`src/rtl/idma_axis_write_arbiter.sv`:
```
// Packet-granular round-robin arbiter sharing one AXIS write manager port among NumInp backends.
// Optional performance counters are enabled with `define IDMA_AXIS_WRITE_ARB_PERF_EN.
module idma_axis_write_arbiter #(
  parameter int unsigned NumInp    = 4,
  parameter int unsigned DataWidth = 64,
  parameter int unsigned StrbWidth = DataWidth / 8,
  parameter int unsigned CntWidth  = 32,
  parameter int unsigned IdxWidth  = (NumInp > 1) ? $clog2(NumInp) : 1
) (
  input  logic                          clk_i,
  input  logic                          rst_i,
  input  logic [NumInp-1:0]             inp_tvalid_i,
  output logic [NumInp-1:0]             inp_tready_o,
  input  logic [NumInp*DataWidth-1:0]   inp_tdata_i,
  input  logic [NumInp*StrbWidth-1:0]   inp_tkeep_i,
  input  logic [NumInp-1:0]             inp_tlast_i,
  output logic                          oup_tvalid_o,
  input  logic                          oup_tready_i,
  output logic [DataWidth-1:0]          oup_tdata_o,
  output logic [StrbWidth-1:0]          oup_tkeep_o,
  output logic                          oup_tlast_o,
  output logic [IdxWidth-1:0]           oup_tid_o,
  output logic                          busy_o,
  output logic [CntWidth-1:0]           beat_cnt_o,
  output logic [CntWidth-1:0]           pkt_cnt_o
);

  typedef enum logic {IDLE, LOCKED} state_e;

  state_e              state_q, state_d;
  logic [IdxWidth-1:0] lock_idx_q, lock_idx_d;
  logic [IdxWidth-1:0] rr_ptr_q, rr_ptr_d;
  logic [IdxWidth-1:0] rr_sel, sel, cand_idx;
  logic                any_valid, hs;
  int                  cand;

  logic [DataWidth-1:0] data_arr [NumInp];
  logic [StrbWidth-1:0] keep_arr [NumInp];

  for (genvar i = 0; i < NumInp; i++) begin : g_unpack
    assign data_arr[i] = inp_tdata_i[i*DataWidth +: DataWidth];
    assign keep_arr[i] = inp_tkeep_i[i*StrbWidth +: StrbWidth];
  end

  function automatic logic [IdxWidth-1:0] wrap_inc(input logic [IdxWidth-1:0] idx);
    if (int'(idx) >= int'(NumInp) - 1) return '0;
    return idx + IdxWidth'(1);
  endfunction

  // Scan from the farthest offset down so the nearest valid requester after rr_ptr wins.
  always_comb begin
    rr_sel    = rr_ptr_q;
    any_valid = 1'b0;
    cand      = 0;
    cand_idx  = '0;
    for (int k = int'(NumInp) - 1; k >= 0; k--) begin
      cand = int'(rr_ptr_q) + k;
      if (cand >= int'(NumInp)) cand = cand - int'(NumInp);
      cand_idx = IdxWidth'(cand);
      if (inp_tvalid_i[cand_idx]) begin
        rr_sel    = cand_idx;
        any_valid = 1'b1;
      end
    end
  end

  // Handshake: a beat transfers when oup_tvalid_o and oup_tready_i are both high at a rising
  // clk edge; once tvalid is shown the selected source is held until that beat is accepted.
  always_comb begin
    sel = '0;
    if (!rst_i) sel = (state_q == LOCKED) ? lock_idx_q : rr_sel;
  end

  assign oup_tvalid_o = !rst_i && inp_tvalid_i[sel];
  assign oup_tdata_o  = data_arr[sel];
  assign oup_tkeep_o  = keep_arr[sel];
  assign oup_tlast_o  = inp_tlast_i[sel];
  assign oup_tid_o    = sel;
  assign inp_tready_o = rst_i ? '0 : (NumInp'(oup_tready_i) << sel);
  assign busy_o       = !rst_i && (state_q == LOCKED);
  assign hs           = oup_tvalid_o && oup_tready_i;

  always_comb begin
    state_d    = state_q;
    lock_idx_d = lock_idx_q;
    rr_ptr_d   = rr_ptr_q;
    case (state_q)
      IDLE: begin
        if (any_valid) begin
          if (hs && oup_tlast_o) begin
            rr_ptr_d = wrap_inc(sel);
          end else begin
            state_d    = LOCKED;
            lock_idx_d = sel;
          end
        end
      end
      LOCKED: begin
        if (hs && oup_tlast_o) begin
          state_d  = IDLE;
          rr_ptr_d = wrap_inc(lock_idx_q);
        end
      end
      default: state_d = IDLE;
    endcase
  end

  always_ff @(posedge clk_i or posedge rst_i) begin
    if (rst_i) begin
      state_q    <= IDLE;
      lock_idx_q <= '0;
      rr_ptr_q   <= '0;
    end else begin
      state_q    <= state_d;
      lock_idx_q <= lock_idx_d;
      rr_ptr_q   <= rr_ptr_d;
    end
  end

`ifdef IDMA_AXIS_WRITE_ARB_PERF_EN
  logic [CntWidth-1:0] beat_cnt_q, pkt_cnt_q;

  always_ff @(posedge clk_i or posedge rst_i) begin
    if (rst_i) begin
      beat_cnt_q <= '0;
      pkt_cnt_q  <= '0;
    end else if (hs) begin
      beat_cnt_q <= beat_cnt_q + CntWidth'(1);
      if (oup_tlast_o) pkt_cnt_q <= pkt_cnt_q + CntWidth'(1);
    end
  end

  assign beat_cnt_o = beat_cnt_q;
  assign pkt_cnt_o  = pkt_cnt_q;
`else
  assign beat_cnt_o = '0;
  assign pkt_cnt_o  = '0;
`endif

endmodule
```
`config.mk`:
```
export PLATFORM = ihp-sg13g2
export DESIGN_NAME = idma_axis_write_arbiter
export DESIGN_NICKNAME = d
export VERILOG_FILES = /design/src/rtl/idma_axis_write_arbiter.sv
export SDC_FILE = /design/constraint.sdc
export NUM_CORES = 1
export LEC_CHECK = 0
export BUFFER_PORTS_ARGS = -buffer_cell sg13g2_buf_4
export CORE_ASPECT_RATIO = 1.1
export CORE_MARGIN = 20
export CORE_UTILIZATION = 35
export CTS_CLUSTER_DIAMETER = 150
export CTS_CLUSTER_SIZE = 4
export DETAILED_ROUTE_END_ITERATION = 16
export MAX_ROUTING_LAYER = Metal4
export PLACE_DENSITY_LB_ADDON = 0.08
export SETUP_SLACK_MARGIN = 0.15
export SLEW_MARGIN = 0
export SYNTH_ARGS = -nofsm -noshare
export SYNTH_HDL_FRONTEND = slang
export SYNTH_SLANG_ARGS = --single-unit
export TNS_END_PERCENT = 100
```
`constraint.sdc`:
```
create_clock -name clk_i -period 3 [get_ports clk_i]
set_clock_uncertainty 0.1 [all_clocks]
set_input_delay 0.3 -clock clk_i [delete_from_list [all_inputs] [get_ports clk_i]]
set_output_delay 0.3 -clock clk_i [all_outputs]
set_load 0.03 [all_outputs]
```
==> out/qor.yml, run 1 <==
clock_tree:
  cts_root_buf: "buf_4"
  cts.sinks: 5
  cts_tree: "done"
  postCtsHoldBufs: 0
  clk_latency_ns: 0.16
  ctsResizeCount: 0
  numCtsBuffers: 3
  clkTransAtPathRegs_ns: 0.03
  clk_path_buf_depth: 2
  htree_levels: 1
  postCtsSetupBuffers: 0
status:
  outcome: "finished clean"
worst_setup_path:
  crit_arrival_ns: 2.04
  cp-start-kind: "register"
  cpPeakStageDelay_ns: 0.32
  critical_path_required_ns: 2.60
  critPathKind: "reg2out"
  worstPathCellList: "nand2b_1 -> a21oi_1 -> or3_1 -> a21o_2 -> inv_1 -> buf_8 -> buf_1 -> mux4_1 -> buf_4"
  crit_slowest_cell: "mux4_1"
  cp_top_family: "buffers and inverters"
  worst-path-buf-inv: 4
  path_max_fanout: 8
  crit_path_end_kind: "output pin"
timing:
  setup_viol: 0
  grt_setup_unrepaired: "false"
  drv_slew: 0
  final.period_utilization: 0.815
  slew_headroom: 0.864
  postLayoutSetupSlackWorst_ns: 0.555
  fmax_mhz: 409
  max_slew.worst_pin.slew_ns: 0.340
  hold_ws_ns: 0.261
  min_period_ns: 2.44
  finalSetupTns_ns: 0
  drv_fanout: 0
  hold_viol: 0
logic_synthesis:
  synth.avg_cell_area_um2: 19.3
  yosysUniqueCellTypes: 32
  ys_seq_elements: 5
  synthCells: 232
  ys_seq_area_frac: 0.0547
  ys_warn_count: 1
  syn-cell-area_um2: 4480
floorplanning:
  fp-row-count: 30
  core_area_um2: 12200
  die_w_um: 148
  die_area_um2: 23500
  die_h_um: 159
  ioPinCount: 444
  tap_cells: 0
  start_util: 0.367
power:
  power.leakage_nw: 264
  peakVddDrop_mv: 1.63
  powerDensity_nw_per_um2: 147
placed_design:
  globalplace.congestion: 0.955
  placed_cells: 616
  dp_slack_ns: 0.652
  dp_hpwl_mm: 27.5
  portBuffers: 379
final_layout:
  register_area_um2: 245
  multi_input_area_um2: 3390
  area_growth_pct: 121
  layout.cells.non_filler: 620
  num-nets-final: 920
  n_fill_cell: 457
  diodes: 0
  drive_above_1_share: 0.640
routing:
  drc: 0
  post_drt_wl_per_cell_um: 47.0
  final_antenna_net_count: 0
  dr.pass1.iters: 4
  routed_wl_mm: 29.2
  dr_total_vias: 3537
  dr.first_iter.drc_count: 222
  vias_per_cell: 5.70
grt:
  grt-ovfl-total: 0
  grt_pass1_vias: 3737
  grt_max_degree: 9
  antenna_found_initial: 0
  grt_pass1_wl_mm: 39.2
  track_usage: 0.225
run:
  cap_violations: 0
worst_hold_path:
  hold_class: "reg2reg"
layout make-up:
type / count / share of cell area
Inverter: 7 / 0.00384
Tie cell: 64 / 0.0469
Timing Repair Buffer: 406 / 0.578
Multi-Input combinational cell: 134 / 0.342
Clock buffer: 3 / 0.00439
Clock inverter: 1 / 0.000549
Sequential cell: 5 / 0.0247
metal layers:
| metal | GRT usage | vias to the layer above | wire length (um) |
|---|---|---|---|
| Metal1 | - | 1651 | - |
| Metal2 | 0.408 | 1765 | 15500 |
| Metal3 | 0.256 | 121 | 13100 |
| Metal4 | 0.00194 | 0 | 581 |
| Metal5 | - | - | 0 |
synth_stat cells, drive strengths merged:
| cell type | count | area (um2) |
|---|---|---|
| mux4 | 72 | 2740 |
| a21o | 2 | 27.2 |
| a21oi | 6 | 54.4 |
| nand3 | 3 | 27.2 |
| buf | 85 | 800 |
| or2 | 4 | 38.1 |
| and4 | 1 | 16.3 |
| a221oi | 2 | 29.0 |
| and2 | 1 | 9.07 |
| nor2 | 11 | 83.5 |
| a22oi | 1 | 10.8 |
| nand2b | 3 | 32.7 |
| or3 | 1 | 12.7 |
| and3 | 1 | 12.7 |
| dfrbpq | 5 | 245 |
| nand2 | 7 | 54.4 |
| nand3b | 1 | 12.7 |
| o21ai | 4 | 36.3 |
| nor3 | 5 | 45.4 |
| inv | 7 | 38.1 |
| xor2 | 1 | 14.5 |
| mux2 | 6 | 109 |
| tielo | 1 | 7.26 |
| nor2b | 2 | 18.1 |
cell families after synthesis:
kind of cell    Yosys count  share of synthesized area
compound gates           15                     0.0352
xor+xnor                  1                    0.00324
buf+inv                  92                      0.187
flops                     5                     0.0547
mux                      78                      0.637
other cells               1                    0.00162
simple gates             40                     0.0810
path summary, 6_finish.rpt:
| kind | cells after the start | start | slack (ns) | end |
|---|---|---|---|---|
| worst max-delay path | 9 | rr_ptr_q[0] | 0.56 | oup_tdata_o[15] |
| worst min-delay path | 1 | lock_idx_q[0] | 0.26 | lock_idx_q[0] |
| worst max register to register | 10 | rr_ptr_q[1] | 0.97 | lock_idx_q[1] |
| worst min register to register | 1 | lock_idx_q[0] | 0.26 | lock_idx_q[0] |
| max in group asynchronous | 3 | rst_i | 2.26 | state_q |
| min in group asynchronous | 3 | rst_i | 0.52 | rr_ptr_q[0] |
stage by stage:
| step | cell area, um2 | utilization | total power [mW] |
|---|---|---|---|
| final | 9910 | 0.813 | 1.46 |
| after global routing | 9910 | 0.813 | 1.51 |
| after CTS | 9910 | 0.813 | 1.45 |
| after detailed placement | 9860 | 0.809 | 1.40 |
| after global placement | 9860 | 0.809 | 1.38 |
| after floorplan | 4940 | - | 0.893 |
report_power, final:
part / internal [mW] / switching (mW) / total (mW)
Combinational: 0.715 / 0.558 / 1.27
Clock: 0.0374 / 0.0187 / 0.0561
Sequential: 0.114 / 0.0176 / 0.132
cell usage in the layout (no fill, tap or decap):
| cell | n |
|---|---|
| dfrbpq_1 | 5 |
| buf_8 | 1 |
| nand3b_1 | 1 |
| a21o_2 | 1 |
| or3_1 | 1 |
| buf_4 | 382 |
| a221oi_1 | 2 |
| buf_2 | 7 |
| and3_2 | 1 |
| or2_1 | 3 |
| nand2b_1 | 2 |
| inv_1 | 8 |
| nand3_1 | 3 |
| nor2_2 | 1 |
| nand2_2 | 1 |
| mux2_1 | 6 |
| xor2_1 | 1 |
| and4_2 | 1 |
| a21o_1 | 1 |
| a21oi_1 | 6 |
| or2_2 | 1 |
| nor2_1 | 10 |
| nand2_1 | 6 |
| a22oi_1 | 1 |
| buf_1 | 19 |
| o21ai_1 | 4 |
| nor3_1 | 5 |
| nor2b_1 | 2 |
| tielo | 64 |
| mux4_1 | 72 |
| and2_1 | 1 |
| nand2b_2 | 1 |
registers in the layout, summed over array words and instances, names as in the netlist:
register	count
rr_ptr_q	2
lock_idx_q	2
state_q	1
No activity file was read; power rests on OpenSTA's default activity.
==> inputs of run 2 (changes only) <==
--- a/config.mk
+++ b/config.mk
@@ -5,10 +5,11 @@
 export SDC_FILE = /design/constraint.sdc
 export NUM_CORES = 1
 export LEC_CHECK = 0
+export ABC_AREA = 1
 export BUFFER_PORTS_ARGS = -buffer_cell sg13g2_buf_4
 export CORE_ASPECT_RATIO = 1.1
 export CORE_MARGIN = 20
-export CORE_UTILIZATION = 35
+export CORE_UTILIZATION = 37
 export CTS_CLUSTER_DIAMETER = 150
 export CTS_CLUSTER_SIZE = 4
 export DETAILED_ROUTE_END_ITERATION = 16
==> constraint.sdc (replaced) <==
create_clock -name clk_i -period 2.5 [get_ports clk_i]
set_clock_uncertainty 0.1 [all_clocks]
set_input_delay 0.25 -clock clk_i [delete_from_list [all_inputs] [get_ports clk_i]]
set_output_delay 0.25 -clock clk_i [all_outputs]
set_load 0.03 [all_outputs]
==> out/qor.yml, run 2 <==
logic_synthesis:
  synth_flop_cell: "dfrbpq_1"
  synth.avg_cell_area_um2: 8.92
  synth_top_cells_by_area: "o21ai_1 21%, a21oi_1 18%, buf_1 10%"
  synth_top_cell_area_share: 0.211
  ys_seq_elements: 5
  yosysMostFrequentCell: "o21ai_1"
  ys_seq_area_frac: 0.0439
  ys_warn_count: 1
  synthCells: 626
  synth_top_area_cell: "o21ai_1"
  netlist_top_cells_count: "130 x o21ai_1, 109 x a21oi_1, 77 x buf_1, 68 x nand2_1, 52 x nor2_1"
  yosysUniqueCellTypes: 25
  syn-cell-area_um2: 5580
final_layout:
  utilization: 0.782
  area_growth_pct: 104
  drive_above_1_share: 0.437
  num-nets-final: 1344
  final_cell_mix: "388 x buf_4, 130 x o21ai_1, 109 x a21oi_1"
  reg_top3: "lock_idx_q x2, rr_ptr_q x2, state_q x1"
  final_common_cell: "buf_4"
  diodes: 0
worst_setup_path:
  cp-start-kind: "register"
  crit_arrival_ns: 1.88
  critPathKind: "reg2out"
  path_max_fanout: 8
  critical_path_required_ns: 2.15
  crit_path_end_kind: "output pin"
grt:
  antenna_found_initial: 0
  grt_pass1_wl_mm: 43.8
  track_usage: 0.211
  grt-ovfl-total: 0
  grt_max_degree: 9
  grt_pass1_vias: 5448
clock_tree:
  postCtsHoldBufs: 0
  cts_tree: "done"
  clkTransAtPathRegs_ns: 0.04
  numCtsBuffers: 3
  clk_latency_ns: 0.16
  htree_levels: 1
  clk_path_buf_depth: 2
  cts.sinks: 5
  cts_root_buf: "buf_4"
timing:
  grt_setup_unrepaired: "false"
  setup_viol: 0
  drv_slew: 0
  min_period_ns: 2.23
  slew_headroom: 0.901
  finalSetupTns_ns: 0
  final.period_utilization: 0.893
  hold_viol: 0
  max_slew.worst_pin.slew_ns: 0.249
  drv_fanout: 0
  fmax_mhz: 448
run:
  cap_violations: 0
routing:
  dr.first_iter.drc_count: 398
  drc: 0
  dr_total_vias: 5591
  final_antenna_net_count: 0
  routed_wl_mm: 31.6
  dr.pass1.iters: 4
  post_drt_wl_per_cell_um: 30.3
  vias_per_cell: 5.36
floorplanning:
  die_area_um2: 26500
  start_util: 0.384
  core_area_um2: 14500
  tap_cells: 0
  ioPinCount: 444
  fp-row-count: 33
  die_h_um: 169
  die_w_um: 157
placed_design:
  dp_hpwl_mm: 29.2
  globalplace.congestion: 0.833
  portBuffers: 379
worst_hold_path:
  hold_class: "reg2reg"
power:
  powerDensity_nw_per_um2: 222
  peakVddDrop_mv: 3.99
  power.leakage_nw: 313
status:
  outcome: "finished clean"
-- run 2: changes by cell type after synthesis, sizes merged, moves of 3 or more --
cell | before | now
or2 | 4 | 0
buf | 85 | 116
nand2b | 3 | 0
inv | 7 | 51
nor2 | 11 | 52
nand2 | 7 | 76
mux2 | 6 | 0
o21ai | 4 | 130
nor2b | 2 | 34
nand3 | 3 | 14
mux4 | 72 | 0
a22oi | 1 | 30
a21oi | 6 | 109
-- run 2: where the power goes --
group          internal [mW]  switching (mW)
clock network         0.0449          0.0240
registers              0.144          0.0216
logic                  0.990            1.31
-- run 2: cell families (layout without fill, tap and decap cells) --
family,after synthesis,count (layout),synth area share
and+or+nand+nor,182,182,0.263
other,1,64,0.00130
DFF,5,5,0.0439
AOI/OAI and AO/OA,269,269,0.447
buffers and inverters,167,522,0.240
xor gates and xnor gates,2,2,0.00520
-- run 2: path summary, 6_finish.rpt --
check / from / endpoint / slack [ns] / cells past startpoint
worst max-delay path: rr_ptr_q[0] / oup_tdata_o[18] / 0.27 / 16
worst min-delay path: lock_idx_q[0] / lock_idx_q[0] / 0.19 / 2
worst max register to register: rr_ptr_q[0] / lock_idx_q[1] / 0.55 / 19
worst min register to register: lock_idx_q[0] / lock_idx_q[0] / 0.19 / 2
max in group asynchronous: rst_i / state_q / 1.82 / 3
min in group asynchronous: rst_i / rr_ptr_q[0] / 0.45 / 3
-- run 2: critical path: stages (launching register included) --
cell and delay, ns:
dfrbpq_2 0.21, buf_4 0.12, xnor2_1 0.12, and2_1 0.13
nor2_1 0.05, nand2_2 0.04, nand2_2 0.05, nand2_2 0.04
nand2_2 0.10, nand2_2 0.07, buf_8 0.09, buf_1 0.08
buf_2 0.12, buf_1 0.13, a21oi_1 0.10, a22oi_1 0.12
buf_4 0.15
-- run 2: cell type report --
class                           count  area, um2
Clock buffer                        3       43.5
Tie cell                           64        464
Multi-Input combinational cell    453       4000
Clock inverter                      1       5.44
Inverter                           51        294
Timing Repair Buffer              467       6330
Fill cell                         717       3170
Sequential cell                     5        247
-- run 2: routing by layer --
layer | vias up | wire length, um | GRT usage
Metal5 | - | 0 | -
Metal4 | 0 | 1710 | 0.00375
Metal3 | 225 | 14000 | 0.240
Metal2 | 2552 | 15900 | 0.382
Metal1 | 2814 | - | -
-- run 2: per-stage QoR --
stage / setup slack [ns] / std cells / cell area, um2 / power (mW) / hold WS (ns)
after floorplan: 0.590 / 689 / 6040 / 1.46 / 0.166
after global placement: 0.347 / 1036 / 11100 / 2.30 / 0.177
after detailed placement: 0.256 / 1036 / 11100 / 2.35 / 0.179
after CTS: 0.156 / 1040 / 11200 / 2.43 / 0.190
after global routing: 0.136 / 1044 / 11400 / 2.69 / 0.207
final: 0.266 / 1044 / 11400 / 2.53 / 0.192
-- run 2: what timing repair did --
action | in CTS | in global routing
endpoints found under the setup margin | 45 | 72
gates cloned | 0 | 0
setup buffers | 0 | 4
resized for setup | 4 | 56
pin swaps | 0 | 2
==> inputs of run 3 (changes only) <==
--- a/config.mk
+++ b/config.mk
@@ -8,10 +8,9 @@
 export ABC_AREA = 1
 export BUFFER_PORTS_ARGS = -buffer_cell sg13g2_buf_4
 export CORE_ASPECT_RATIO = 1.1
-export CORE_MARGIN = 20
 export CORE_UTILIZATION = 37
 export CTS_CLUSTER_DIAMETER = 150
-export CTS_CLUSTER_SIZE = 4
+export CTS_CLUSTER_SIZE = 6
 export DETAILED_ROUTE_END_ITERATION = 16
 export MAX_ROUTING_LAYER = Metal4
 export PLACE_DENSITY_LB_ADDON = 0.08
==> out/qor.yml, run 3 (synthesized netlist as in run 2, its figures left out) <==
status:
  outcome: "finished clean"
floorplanning:
  ioPinCount: 444
  fp-row-count: 33
  start_util: 0.384
  die_h_um: 164
  tap_cells: 0
  core_area_um2: 14500
  die_w_um: 152
  die_area_um2: 24900
routing:
  metal4_length_mm: 1.78
  drc: 0
  routed_wl_mm: 30.6
  dr.first_iter.drc_count: 445
  dr_total_vias: 5700
  metal3_length_mm: 13.7
  post_drt_wl_per_cell_um: 29.4
  vias_per_cell: 5.48
  dr.pass1.iters: 5
  metal2_length_mm: 15.1
  final_antenna_net_count: 0
clock_tree:
  postCtsHoldBufs: 0
  numCtsBuffers: 3
  cts_root_buf: "buf_4"
  clk_latency_ns: 0.16
  cts_tree: "done"
  clk_path_buf_depth: 2
  clkTransAtPathRegs_ns: 0.03
  cts.sinks: 5
  htree_levels: 1
worst_setup_path:
  critical_path.most_common_cell: "nand2_2"
  cp-endpoint: "oup_tdata_o[57]"
  crit_slowest_cell: "dfrbpq_1"
  cp-start-kind: "register"
  critPathKind: "reg2out"
  crit_path_end_kind: "output pin"
  r2r_cells: 20
  regToRegSetupSlack_ns: 0.63
  r2r_end: "rr_ptr_q[1]"
  reg2reg_from: "rr_ptr_q[0]"
  path_max_fanout: 8
  worstSetupStartpoint: "rr_ptr_q[1]"
  crit_arrival_ns: 1.93
  worstPathCellList: "xnor2_1 -> and2_1 -> nor2_2 -> nand2_2 -> nand2_2 -> nand2_2 -> nand2_2 -> nand2_2 -> buf_4 -> buf_4 -> buf_2 -> buf_4 -> nor2_1 -> o21ai_1 -> buf_4"
  cpPeakStageDelay_ns: 0.27
  critical_path_required_ns: 2.15
timing:
  postLayoutSetupSlackWorst_ns: 0.223
  hold_viol: 0
  hold_ws_ns: 0.189
  drv_fanout: 0
  drv_slew: 0
  min_period_ns: 2.28
  grt_setup_unrepaired: "false"
  final.period_utilization: 0.911
  setup_viol: 0
  fmax_mhz: 439
  max_slew.worst_pin.slew_ns: 0.249
  finalSetupTns_ns: 0
  slew_headroom: 0.901
power:
  peakVddDrop_mv: 4.75
  total_power_mw: 2.55
  power_switching_mw: 1.36
  p_seq_frac: 0.064
  powerDensity_nw_per_um2: 223
  power.internal_mw: 1.19
  p_clk_frac: 0.028
  switching_share: 0.533
  power.leakage_nw: 317
  combPwrFrac: 0.909
final_layout:
  utilization: 0.783
  final_cell_mix: "395 x buf_4, 130 x o21ai_1, 109 x a21oi_1"
  drive_above_1_share: 0.428
  layout.cells.non_filler: 1041
  diodes: 0
  design_area_um2: 11400
  reg_top3: "lock_idx_q x2, rr_ptr_q x2, state_q x1"
  final_common_cell: "buf_4"
  area_growth_pct: 104
  num-nets-final: 1341
grt:
  antenna_found_initial: 0
  grt-ovfl-total: 0
  grt_max_degree: 9
  track_usage: 0.218
  grt_pass1_vias: 5545
  grt_pass1_wl_mm: 43.0
placed_design:
  placed_cells: 1028
  dpl_cell_area_um2: 11100
  dp_slack_ns: 0.225
  dp_hpwl_mm: 27.6
  globalplace.congestion: 0.859
  portBuffers: 379
run:
  cap_violations: 0
worst_hold_path:
  hold_class: "reg2reg"
  hold_depth: 2
run 3: worst min path at each step:
stage	startpoint	to	slack, ns
after CTS	lock_idx_q[0]	lock_idx_q[0]	0.19
after floorplan	lock_idx_q[0]	lock_idx_q[0]	0.17
after detailed placement	lock_idx_q[0]	lock_idx_q[0]	0.18
final	lock_idx_q[0]	lock_idx_q[0]	0.19
after global placement	lock_idx_q[0]	lock_idx_q[0]	0.18
after global routing	lock_idx_q[0]	lock_idx_q[0]	0.22
run 3: power groups by stage:
stage / Clock [mW] / Combinational [mW] / Sequential (mW)
after floorplan: 0 / 1.30 / 0.153
after global placement: 0 / 2.12 / 0.159
after detailed placement: 0 / 2.17 / 0.160
after CTS: 0.0695 / 2.19 / 0.159
after global routing: 0.0740 / 2.47 / 0.165
final: 0.0702 / 2.31 / 0.162
run 3: worst max-delay path, delay by kind of cell, from the launching register on:
kind	cells	cell delay (ns)
xor gates and xnor gates	1	0.17
and+or+nand+nor	8	0.53
DFF	1	0.27
buffers and inverters	5	0.63
AOI/OAI and AO/OA	1	0.16
run 3: final cells by class:
| class | count | area, um2 |
|---|---|---|
| Inverter | 51 | 294 |
| Tie cell | 64 | 464 |
| Sequential cell | 5 | 245 |
| Timing Repair Buffer | 464 | 6340 |
| Clock buffer | 3 | 43.5 |
| Clock inverter | 1 | 5.44 |
| Fill cell | 673 | 3150 |
| Multi-Input combinational cell | 453 | 4000 |
run 3: what timing repair did:
action	CTS	global route
pin swaps	0	1
resized for setup	7	50
endpoints found under the setup margin	48	73
setup buffers	0	9
run 3: routing by layer:
layer   vias to the layer above  global-route usage  part of all wire
Metal3                      267               0.247              0.45
Metal2                     2623               0.389              0.49
Metal5                        -                   -                 0
Metal1                     2810                   -                 -
Metal4                        0             0.00810             0.058
